$ cat config.mk
export PLATFORM = ihp-sg13g2
export DESIGN_NAME = hc165_shift_tx
export DESIGN_NICKNAME = d
export VERILOG_FILES = /design/src/rtl/hc165_shift_tx.sv
export SDC_FILE = /design/constraint.sdc
export NUM_CORES = 1
export LEC_CHECK = 0
export ABC_AREA = 0
export BUFFER_PORTS_ARGS = -buffer_cell sg13g2_buf_2
export CAP_MARGIN = 20
export CORE_AREA = 22 22 85 88
export CTS_CLUSTER_DIAMETER = 200
export DETAILED_ROUTE_END_ITERATION = 6
export DIE_AREA = 0 0 107 110
export HOLD_SLACK_MARGIN = 0.15
export PLACE_DENSITY = 0.63
export SLEW_MARGIN = 20
export SYNTH_ARGS = -nofsm -noshare
export SYNTH_HDL_FRONTEND = slang
export SYNTH_SLANG_ARGS = --single-unit
$ cat constraint.sdc
create_clock -name Clk -period 0.9 [get_ports Clk]
set_input_delay 0.135 -clock Clk [delete_from_list [all_inputs] [get_ports Clk]]
set_output_delay 0.135 -clock Clk [all_outputs]
set_load 0.02 [all_outputs]
$ cat src/rtl/hc165_shift_tx.sv
// Parallel-in / serial-out frame transmitter in the style of a 74HC165, paced by a bit-rate Tick.
// Optional even-parity bit after the data is compiled in with HC165_TX_PARITY_EN.
module hc165_shift_tx #(
  parameter int WIDTH     = 8,
  parameter bit MSB_FIRST = 1'b1
) (
  input  logic             Clk,
  input  logic             Reset,
  input  logic             Start,
  input  logic [WIDTH-1:0] Data,
  input  logic             Tick,
  output logic             Q,
  output logic             Qn,
  output logic             Frame,
  output logic             Busy,
  output logic             Done,
  output logic [1:0]       dbg_state
);

  localparam int CW = $clog2(WIDTH + 1);
  localparam logic [CW-1:0] LAST_BIT = CW'(WIDTH - 1);

  typedef enum logic [1:0] {
    S_IDLE   = 2'd0,
    S_SHIFT  = 2'd1,
`ifdef HC165_TX_PARITY_EN
    S_PARITY = 2'd2,
`endif
    S_DONE   = 2'd3
  } state_t;

  state_t           state_q, state_d;
  logic [WIDTH-1:0] sr_q, sr_d;
  logic [CW-1:0]    cnt_q, cnt_d;
  logic             q_q, q_d;
  logic             qn_q, qn_d;
  logic             frame_q, frame_d;
  logic             busy_q, busy_d;
  logic             done_q, done_d;
  logic             out_bit;
`ifdef HC165_TX_PARITY_EN
  logic             par_q, par_d;
`endif

  // Handshake: Start is a level request sampled only in IDLE; there is no ready,
  // Busy/Frame/Done report frame progress one Clk after the state they describe.
  always_comb begin
    state_d = state_q;
    sr_d    = sr_q;
    cnt_d   = cnt_q;
`ifdef HC165_TX_PARITY_EN
    par_d   = par_q;
`endif
    out_bit = MSB_FIRST ? sr_q[WIDTH-1] : sr_q[0];

    case (state_q)
      S_IDLE: begin
        if (Start) begin
          sr_d    = Data;
          cnt_d   = '0;
`ifdef HC165_TX_PARITY_EN
          par_d   = ^Data;
`endif
          state_d = S_SHIFT;
        end
      end
      S_SHIFT: begin
        if (Tick) begin
          sr_d  = MSB_FIRST ? {sr_q[WIDTH-2:0], 1'b0} : {1'b0, sr_q[WIDTH-1:1]};
          cnt_d = cnt_q + CW'(1);
          if (cnt_q == LAST_BIT) begin
`ifdef HC165_TX_PARITY_EN
            state_d = S_PARITY;
`else
            state_d = S_DONE;
`endif
          end
        end
      end
`ifdef HC165_TX_PARITY_EN
      S_PARITY: begin
        if (Tick) state_d = S_DONE;
      end
`endif
      S_DONE: begin
        state_d = S_IDLE;
      end
      default: begin
        state_d = S_IDLE;
      end
    endcase
  end

  // Line outputs are registered views of the current state, hence the one-Clk latency.
  always_comb begin
    q_d     = 1'b0;
    frame_d = 1'b0;
    busy_d  = 1'b0;
    done_d  = 1'b0;
    case (state_q)
      S_SHIFT: begin
        q_d     = out_bit;
        frame_d = 1'b1;
        busy_d  = 1'b1;
      end
`ifdef HC165_TX_PARITY_EN
      S_PARITY: begin
        q_d     = par_q;
        frame_d = 1'b1;
        busy_d  = 1'b1;
      end
`endif
      S_DONE: begin
        done_d = 1'b1;
      end
      default: begin
        q_d = 1'b0;
      end
    endcase
    qn_d = ~q_d;
  end

  always_ff @(posedge Clk or posedge Reset) begin
    if (Reset) begin
      state_q <= S_IDLE;
      sr_q    <= '0;
      cnt_q   <= '0;
      q_q     <= 1'b0;
      qn_q    <= 1'b1;
      frame_q <= 1'b0;
      busy_q  <= 1'b0;
      done_q  <= 1'b0;
`ifdef HC165_TX_PARITY_EN
      par_q   <= 1'b0;
`endif
    end else begin
      state_q <= state_d;
      sr_q    <= sr_d;
      cnt_q   <= cnt_d;
      q_q     <= q_d;
      qn_q    <= qn_d;
      frame_q <= frame_d;
      busy_q  <= busy_d;
      done_q  <= done_d;
`ifdef HC165_TX_PARITY_EN
      par_q   <= par_d;
`endif
    end
  end

  assign Q         = q_q;
  assign Qn        = qn_q;
  assign Frame     = frame_q;
  assign Busy      = busy_q;
  assign Done      = done_q;
  assign dbg_state = state_q;

endmodule

==> results of run 1 <==
per-stage QoR:
| step | util | setup WS, ns | std cells |
|---|---|---|---|
| after floorplan | - | 0.0115 | 75 |
| after global placement | 0.430 | 0.0843 | 95 |
| after detailed placement | 0.430 | 0.0525 | 95 |
| after CTS | 0.444 | 0.0349 | 102 |
| after global routing | 0.448 | 0.0220 | 104 |
| final | 0.448 | 0.0780 | 104 |
worst paths after layout:
kind                            cells after the start                   to
worst max-delay path                                3  sr_q[7]$_DFFE_PP0P_
worst min-delay path                                3  sr_q[0]$_DFFE_PP0P_
worst max register to register                      3  sr_q[7]$_DFFE_PP0P_
worst min register to register                      1         Qn$_DFF_PP1_
max in group asynchronous                           3  sr_q[7]$_DFFE_PP0P_
min in group asynchronous                           2  sr_q[4]$_DFFE_PP0P_
registers in the layout (all words and copies together), names as in the netlist:
name and cells:
Busy 1, Q 1, sr_q 8, Qn 1, Done 1, cnt_q 4
dbg_state 2
area by class of cell:
class                   instances  area [um2]
repair buffers                 26         241
multi-input cells              46         591
inverters                       7        38.1
fillers                       248        2230
clock buffers                   5        45.4
clock inverters                 2        10.9
flip-flops and latches         18         884
layer usage:
layer	vias up	track usage
Metal2	265	0.0837
Metal3	6	0.0503
Metal5	-	0
Metal4	0	0
Metal1	322	-
placed cells by master, fill, tap and decap left out, types with 2 or more instances in the layout:
cell type  netlist  routed
nand2b_2         2       2
o21ai_1          6       6
nand3_1          3       3
and2_1           4       4
nor2b_1          4       4
nor2_1           3       3
buf_1            1       5
mux2_1          16      16
dfrbpq_1        18      17
inv_1            7       9
buf_2            0      25
where the power goes:
group	internal (W)	switching, W
registers	0.00147	0.000115
logic	0.000428	0.000286
clock network	0.000117	0.000175
logic make-up (layout without fill, tap and decap cells):
group / after synthesis / in the layout
and+or+nand+nor: 20 / 20
DFF: 18 / 18
muxes: 17 / 17
buffers and inverters: 11 / 40
AOI/OAI and AO/OA: 9 / 9
worst max-delay path, delay by kind of cell, from the launching register on:
kind          cells  cell delay (ns)
mux               2             0.37
flops             1             0.22
simple gates      1             0.11
timing repair:
item	CTS	global route
gates resized for setup	0	1
setup endpoints to repair	0	7
setup buffers	0	2
==> results by group, run 1 <==
Outcome
  • Status: completed

Synthesis
  • Synth top cells by count: dfrbpq_1, mux2_1, inv_1
  • Post-synthesis mux area share: 0.196
  • Synth top area cells: dfrbpq_1, mux2_1, o21ai_1
  • Largest area contributor in the netlist: dfrbpq_1
  • #FFs+latches synth: 18
  • Primary FF master, synth: dfrbpq_1
  • Post-Syn Nets: 87
  • Mean Syn Cell Area: 21.1 um2
  • Fraction of the mapped netlist area in compound gates: 0.0551
  • Most frequent cell after synthesis: dfrbpq_1
  • Top-area cell type share of the netlist area: 0.558
  • Largest family of logic cells by synthesized area: multiplexers
  • Post-synthesis xor/xnor area fraction: 0
  • Post-synthesis simple-gate area fraction: 0.123
  • Synth warnings: 1
  • Post-synthesis cell type count: 20
  • Mapped Cells: 75
  • Post-Syn Area: 1580 um2
  • Sequential area share after synthesis: 0.558

Route
  • Routed WL per cell: 24.0 um
  • DRC viols: 0
  • DRT iter0 DRCs: 42
  • Uppermost layer routed: Metal4
  • Final wirelength: between 2 and 2.5 mm
  • Wl on Metal2: 1.40 mm
  • Via-to-Cell Ratio: 5.70
  • DR WL Metal4: 12 um
  • DR WL Metal3: 1.08 mm
  • Post-route ant nets: 0
  • Vias: 593
  • Iteration count of the initial detailed-routing pass: 4

Flow run
  • Max-Cap Viols: 0

Final layout
  • Post-route cell area: 1810 um2
  • Area added between synthesis and finish: 14.6%
  • NumNets Final: 116
  • # diodes: 0
  • Share of cells above drive strength 1: 0.288

Floorplanning
  • Core area: between 4000 and 5000 um2
  • I/O Pins: 19
  • Starting Density: 0.391
  • DIE AREA: ~12,000 um2
  • Tap cell count: 0
  • Die Y: 110 um
  • Die width: 107 um
  • # rows: 17

Clocking
  • Clock Latency Late Sink: 0.19 ns
  • CTS Hold Bufs: 0
  • Root Buffer: buf_2
  • Clock sink count: 18
  • Cts bufs inserted: 5
  • Max H-tree Level: 2
  • CTS tree: built
  • Clock transition at path regs: approximately 0.06 ns
  • CTS Buffer Depth: 2

Timing
  • Final hold violation count: 0
  • RSZ-0062 raised after global routing: false
  • Fmax: 1220 MHz
  • Setup violations, final: 0
  • Worst Max-Slew Pin Slew: around 0.21 ns
  • Total negative setup slack: 0 ns
  • Pins over their fanout limit: 0
  • Slew HR: 0.915
  • Tcrit/Tclk final: 0.913
  • Fin. max-slew vios: 0
  • Hold slack: roughly 0.18 ns
  • Minimum clock period: 0.822 ns
  • Clk_skew: about 0.0083 ns

Global routing
  • Total global routing overflow: 0
  • First-pass GRT wire length: 3.95 mm
  • Antenna violations before repair: 0
  • Global Route Usage Sum: 0.0326
  • Largest net degree at the start of global routing: 9
  • Vias in the first global route: 624

Worst hold path
  • HP Start: Start
  • Worst min-delay path class: input pin to register

Critical path
  • Worst Setup SP: dbg_state[0]$_DFFE_PP0P_
  • Critical path required time: 0.97 ns
  • Critical Path Start Type: register
  • CP endpoint kind: register
  • Critical path fanouts, max: 8
  • Critical-path top delay cell: dfrbpq_2
  • Crit Path Class: register to register
  • Critical path arrival: 0.89 ns
  • Cell Chain, Critical Path: mux2_2, nand2b_2, mux2_1
  • Reg2Reg Launch Point: dbg_state[0]$_DFFE_PP0P_
  • Worst stage delay on the critical path: approximately 0.22 ns
  • R2r setup slk: 0.08 ns

Power and ir drop
  • Power Density: 1430 nW/um2
  • Leak Pwr: 148 nW
  • Maximum VDD drop: 5090 uV
  • Power after layout: 0.00259 W

Placement
  • DP HPWL: 1.88 mm
  • Number of port buffers: 18
  • RePlAce Congestion: ~0.47
  • Post-placement cell area: 1740 um2
Power figures use the tool's default switching activity.
==> run 2, diff against run 1 <==
CORE_AREA = 20 20 83 86   (was 22 22 85 88)
DIE_AREA = 0 0 103 106   (was 0 0 107 110)
==> run 2 against run 1 <==
Against the previous run:
- sequential power hardly changed
- count of clock-buffer cells in the layout stayed put
- setup slack worse by 0.017 ns
- cell count stayed put
- largest cell class unchanged
- power is 1.3% lower
- critical path type unchanged
- utilization is 2.9 points higher
- combinational power is 4.6% lower
- critical endpoint unchanged
- clock skew is 0.00055 ns higher
==> results by group, run 2 (synthesis results as in run 1) <==
Final layout
  • Share of cells above drive strength 1: 0.288 (unchanged)
  • Post-route cell area: 1800 um2 (-0.50%)
  • Fill cells: 228 (-8.1%)
  • Area added between synthesis and finish: 14.0%
  • Top reg by flops: sr_q
  • Post-layout util: 0.477 (+0.0293)
  • Max FFs per register: 8 (unchanged)
  • Fin cells: 104 (unchanged)
  • Commonest non-fill, non-tap cells in the layout: buf_2, dfrbpq_1, mux2_1
  • # diodes: 0 (unchanged)
  • Commonest non-fill, non-tap cell in the layout: buf_2
  • NumNets Final: 116 (unchanged)

Route
  • Post-route ant nets: 0 (unchanged)
  • Via-to-Cell Ratio: 5.43 (-4.7%)
  • Routed WL per cell: 24.2 um (+0.84%)
  • Final wirelength: 2.51 mm (+0.84%)
  • DRC viols: 0 (unchanged)
  • Iteration count of the initial detailed-routing pass: 3 (-1)
  • Vias: 565 (-4.7%)
  • DRT iter0 DRCs: 17 (-60%)

Clocking
  • Setup Buffers After CTS: 0 (unchanged)
  • Clock transition at path regs: 0.06 ns (about the same)
  • CTS Buffer Depth: 2 (unchanged)
  • Root Buffer: buf_2
  • Clock Latency Late Sink: 0.18 ns (about the same)
  • CTS tree: built
  • Cts bufs inserted: 5 (unchanged)
  • Max H-tree Level: 2 (unchanged)
  • Clock sink count: 18 (unchanged)
  • CTS Hold Bufs: 0 (unchanged)

Timing
  • Slew HR: 0.933 (+0.0183)
  • Worst Max-Slew Pin Slew: 0.167 ns (-0.0459 ns)
  • RSZ-0062 raised after global routing: false
  • Total negative setup slack: 0 ns (unchanged)
  • Pins over their fanout limit: 0 (unchanged)
  • Tcrit/Tclk final: 0.932 (+0.0187)
  • Fin. max-slew vios: 0 (unchanged)
  • Minimum clock period: 0.839 ns (+0.0169 ns)
  • Setup violations, final: 0 (unchanged)
  • Fmax: 1190 MHz (-2.0%)
  • Final setup margin: 0.0612 ns (-0.0169 ns)
  • Final hold violation count: 0 (unchanged)
  • Clk_skew: 0.00881 ns (+0.000550 ns)

Global routing
  • Global Route Usage Sum: 0.0345 (+0.00187)
  • Largest net degree at the start of global routing: 9 (unchanged)
  • Antenna violations before repair: 0 (unchanged)
  • Total global routing overflow: 0 (unchanged)
  • Vias in the first global route: 627 (+0.48%)
  • First-pass GRT wire length: 3.86 mm (-2.4%)

Floorplanning
  • Die Y: 106 um (-3.6%)
  • Die width: 103 um (-3.7%)
  • Tap cell count: 0 (unchanged)
  • Starting Density: 0.419 (+0.0276)
  • # rows: 16 (-1)
  • I/O Pins: 19 (unchanged)
  • DIE AREA: 10,900 um2 (-7.2%)
  • Core area: 3770 um2 (-6.6%)

Worst hold path
  • Worst min-delay path class: input pin to register

Critical path
  • Critical path fanouts, max: 8 (unchanged)
  • Critical path required time: 0.96 ns (about the same)
  • Crit Path Class: register to register
  • Critical path arrival: 0.90 ns (about the same)
  • Critical Path Start Type: register
  • CP endpoint kind: register

Placement
  • DP HPWL: 1.90 mm (+0.74%)
  • RePlAce Congestion: 0.474 (+0.81%)
  • Post-placement cell area: 1740 um2 (+0.31%)
  • Number of port buffers: 18 (unchanged)
  • Post-placement cell count: 97 (+2.1%)
  • Post-place setup slack: 0.0302 ns (-0.0222 ns)

Power and ir drop
  • Maximum VDD drop: 8670 uV (+70%)
  • Leak Pwr: 131 nW (-12%)
  • Power Density: 1420 nW/um2 (-0.82%)

Flow run
  • Max-Cap Viols: 0 (unchanged)

Outcome
  • Status: completed
==> run 2: power by group <==
part	internal, W	switching, W	total (W)
combinational	0.000404	0.000277	0.000681
clock	0.000117	0.000173	0.000290
sequential	0.00147	0.000115	0.00158
total	0.00199	0.000565	0.00255
==> run 2: worst paths after layout <==
| check | from | to | slack (ns) | cells after the start |
|---|---|---|---|---|
| max in group asynchronous | Reset | Busy$_DFF_PP0_ | 0.47 | 3 |
| min in group asynchronous | Reset | cnt_q[3]$_DFFE_PP0P_ | 0.24 | 2 |
| worst max-delay path | dbg_state[0]$_DFFE_PP0P_ | sr_q[7]$_DFFE_PP0P_ | 0.06 | 3 |
| worst max register to register | dbg_state[0]$_DFFE_PP0P_ | sr_q[7]$_DFFE_PP0P_ | 0.06 | 3 |
| worst min register to register | sr_q[7]$_DFFE_PP0P_ | Q$_DFF_PP0_ | 0.29 | 1 |
| worst min-delay path | Start | sr_q[0]$_DFFE_PP0P_ | 0.19 | 3 |
==> run 2: critical path: stages, from the launching register on <==
cell and delay [ns]:
dfrbpq_2 0.22, mux2_2 0.20, nand2b_2 0.11, mux2_1 0.18
==> run 2: final cells by class <==
class	instances	area, um2	share of cell area
flip-flops and latches	18	884	0.490
clock inverters	2	10.9	0.00604
multi-input cells	46	591	0.328
clock buffers	5	45.4	0.0252
repair buffers	26	232	0.129
inverters	7	38.1	0.0211
==> run 2: stage by stage <==
step                hold WS, ns  total power, W
floorplan                 0.238         0.00214
global placement          0.265         0.00227
detailed placement        0.262         0.00229
CTS                       0.182         0.00258
global route              0.185         0.00269
finish                    0.187         0.00255
==> run 2: layer usage <==
metal,vias to the layer above,track usage,wire length [um],share of wire
Metal2,241,0.0855,1390,0.55
Metal5,-,0,0,0
Metal1,322,-,-,-
Metal3,2,0.0566,1110,0.44
Metal4,0,0,9,0.0036
==> run 2: timing repair <==
action | CTS | global route
resized for setup | 0 | 1
endpoints found under the hold margin | 0 | 0
endpoints found under the setup margin | 0 | 5
==> run 3, diff against run 2 <==
CORE_AREA = default   (was 20 20 83 86)
CORE_MARGIN = 20   (was default)
CORE_UTILIZATION = 40   (was default)
DIE_AREA = default   (was 0 0 103 106)
PLACE_DENSITY = 0.62   (was 0.63)
RECOVER_POWER = 25   (was default)
==> run 3 against run 2 <==
Against the previous run:
- maximum frequency grew 0.36%
- largest cell class unchanged
- combinational power grew 4.0%
- global-route usage grew 0.30 points
- setup slack gained 0.0030 ns
- clock skew is essentially flat
- power grew 1.1%
- utilization grew 3.0 points
- cell area shrank 0.40%
- sequential share of layout area grew 0.097 points
- critical path depth is the same
- via count grew 1.1%
- sequential power is essentially flat
==> results by group, run 3 (synthesis results as in run 1) <==
Route
  • Final wirelength: 2.53 mm (+0.48%)
  • DRC viols: 0 (unchanged)
  • Vias: 571 (+1.1%)
  • Routed WL per cell: 24.8 um (+2.4%)
  • Via-to-Cell Ratio: 5.60 (+3.0%)
  • DRT iter0 DRCs: 40 (+23)
  • Iteration count of the initial detailed-routing pass: 4 (+1)
  • Post-route ant nets: 0 (unchanged)

Global routing
  • Largest net degree at the start of global routing: 9 (unchanged)
  • Total global routing overflow: 0 (unchanged)
  • Global Route Usage Sum: 0.0375 (+0.00304)
  • Antenna violations before repair: 0 (unchanged)
  • Vias in the first global route: 659 (+5.1%)
  • First-pass GRT wire length: 4.19 mm (+8.6%)

Critical path
  • Critical Path Start Type: register
  • Critical path required time: 0.97 ns (about the same)
  • Cell Chain, Critical Path: mux2_2, nand2b_2, mux2_1
  • Critical path arrival: 0.90 ns (about the same)
  • CP endpoint kind: register
  • Worst stage delay on the critical path: 0.22 ns (about the same)
  • Crit Path Class: register to register
  • Critical-path top delay cell: dfrbpq_1
  • Critical path fanouts, max: 8 (unchanged)

Timing
  • Clk_skew: 0.00855 ns (-0.000262 ns)
  • Pins over their fanout limit: 0 (unchanged)
  • Worst Max-Slew Pin Slew: 0.215 ns (+0.0479 ns)
  • Tcrit/Tclk final: 0.929 (-0.00338)
  • Slew HR: 0.914 (-0.0191)
  • Fmax: 1200 MHz (+0.36%)
  • RSZ-0062 raised after global routing: false
  • Final hold violation count: 0 (unchanged)
  • Minimum clock period: 0.836 ns (-0.00304 ns)
  • Total negative setup slack: 0 ns (unchanged)
  • Fin. max-slew vios: 0 (unchanged)
  • Hold slack: 0.162 ns (-0.0257 ns)
  • Setup violations, final: 0 (unchanged)

Clocking
  • CTS Hold Bufs: 0 (unchanged)
  • Setup Buffers After CTS: 0 (unchanged)
  • Max H-tree Level: 2 (unchanged)
  • Root Buffer: buf_2
  • Cts bufs inserted: 5 (unchanged)
  • Clock sink count: 18 (unchanged)
  • Clock transition at path regs: 0.06 ns (about the same)
  • CTS tree: built
  • Clock Latency Late Sink: 0.18 ns (about the same)
  • CTS Buffer Depth: 2 (unchanged)

Power and ir drop
  • Sw power: 0.000579 W (+2.4%)
  • Reg power frac: 0.613 (-0.007)
  • Power after layout: 0.00258 W (+1.1%)
  • Power Density: 1440 nW/um2 (+1.5%)
  • Int Pwr: 0.00200 W (+0.73%)
  • Comb power frac: 0.274 (+0.007)
  • Leak Pwr: 117 nW (-10%)
  • Maximum VDD drop: 7430 uV (-14%)
  • Sw Share: 0.224 (+0.00290)
  • Clock Power Share: 0.113 (about the same)

Floorplanning
  • # rows: 15 (-1)
  • Starting Density: 0.447 (+0.0279)
  • DIE AREA: 10,600 um2 (-3.1%)
  • Die Y: 103 um (-3.0%)
  • I/O Pins: 19 (unchanged)
  • Core area: 3540 um2 (-6.2%)
  • Die width: 103 um (-0.14%)
  • Tap cell count: 0 (unchanged)

Final layout
  • NumNets Final: 114 (-1.7%)
  • # diodes: 0 (unchanged)
  • Commonest non-fill, non-tap cell in the layout: buf_2
  • Fill cells: 211 (-7.5%)
  • Commonest non-fill, non-tap cells in the layout: buf_2, dfrbpq_1, mux2_1
  • Area added between synthesis and finish: 13.5%
  • Top reg by flops: sr_q
  • Share of cells above drive strength 1: 0.284 (-0.00415)
  • Max FFs per register: 8 (unchanged)

Outcome
  • Status: completed

Placement
  • DP HPWL: 1.97 mm (+3.8%)
  • RePlAce Congestion: 0.493 (+4.0%)
  • Number of port buffers: 18 (unchanged)

Worst hold path
  • Worst min-delay path class: input pin to register

Flow run
  • Max-Cap Viols: 0 (unchanged)
run 3: what timing repair did:
action / in CTS / in global routing
hold endpoints to repair: 0 / 0
resized for setup: 0 / 1
setup endpoints to repair: 0 / 1
run 3: area by class of cell:
type | instances | area (um2) | area share
timing repair buffer | 24 | 227 | 0.126
clock inverter | 2 | 10.9 | 0.00607
sequential | 18 | 882 | 0.491
clock buffer | 5 | 45.4 | 0.0253
inverter | 7 | 38.1 | 0.0212
multi-input combinational | 46 | 591 | 0.330
run 3: power by group through the flow:
stage	registers [W]	logic [W]	clock network [W]
2_1_floorplan	0.00160	0.000541	0
3_3_place_gp	0.00159	0.000694	0
3_5_place_dp	0.00161	0.000708	0
4_1_cts	0.00159	0.000713	0.000304
5_1_grt	0.00161	0.000776	0.000341
6_report	0.00158	0.000708	0.000293
run 3: final timing paths:
path | from | endpoint | slack [ns] | depth (start not counted)
setup / recovery | dbg_state[0]$_DFFE_PP0P_ | sr_q[6]$_DFFE_PP0P_ | 0.06 | 3
hold reg to reg | cnt_q[3]$_DFFE_PP0P_ | dbg_state[1]$_DFFE_PP0P_ | 0.27 | 1
max in group asynchronous | Reset | Qn$_DFF_PP1_ | 0.34 | 3
min in group asynchronous | Reset | sr_q[4]$_DFFE_PP0P_ | 0.27 | 2
hold / removal | Tick | cnt_q[3]$_DFFE_PP0P_ | 0.16 | 3
setup reg to reg | dbg_state[0]$_DFFE_PP0P_ | sr_q[6]$_DFFE_PP0P_ | 0.06 | 3
run 3: metal layers:
| layer | track usage | part of all wire | wire [um] | up-vias |
|---|---|---|---|---|
| Metal3 | 0.0620 | 0.47 | 1180 | 2 |
| Metal5 | 0 | 0 | 0 | - |
| Metal2 | 0.0918 | 0.53 | 1340 | 250 |
| Metal4 | 0 | 0.00079 | 2 | 0 |
| Metal1 | - | - | - | 319 |
run 3: per-stage QoR:
step | instance area, um2 | cells | utilization | setup slack (ns)
4_1_cts | 1800 | 102 | 0.509 | 0.0527
5_1_grt | 1790 | 102 | 0.507 | 0.00360
3_3_place_gp | 1750 | 95 | 0.493 | 0.0731
6_report | 1790 | 102 | 0.507 | 0.0642
2_1_floorplan | 1580 | 75 | - | 0.0115
3_5_place_dp | 1750 | 95 | 0.493 | 0.0748
run 3: critical path: cells and delay by family, from the launching register on:
kind / cells / cell delay (ns)
mux: 2 / 0.38
flops: 1 / 0.22
simple gates: 1 / 0.11
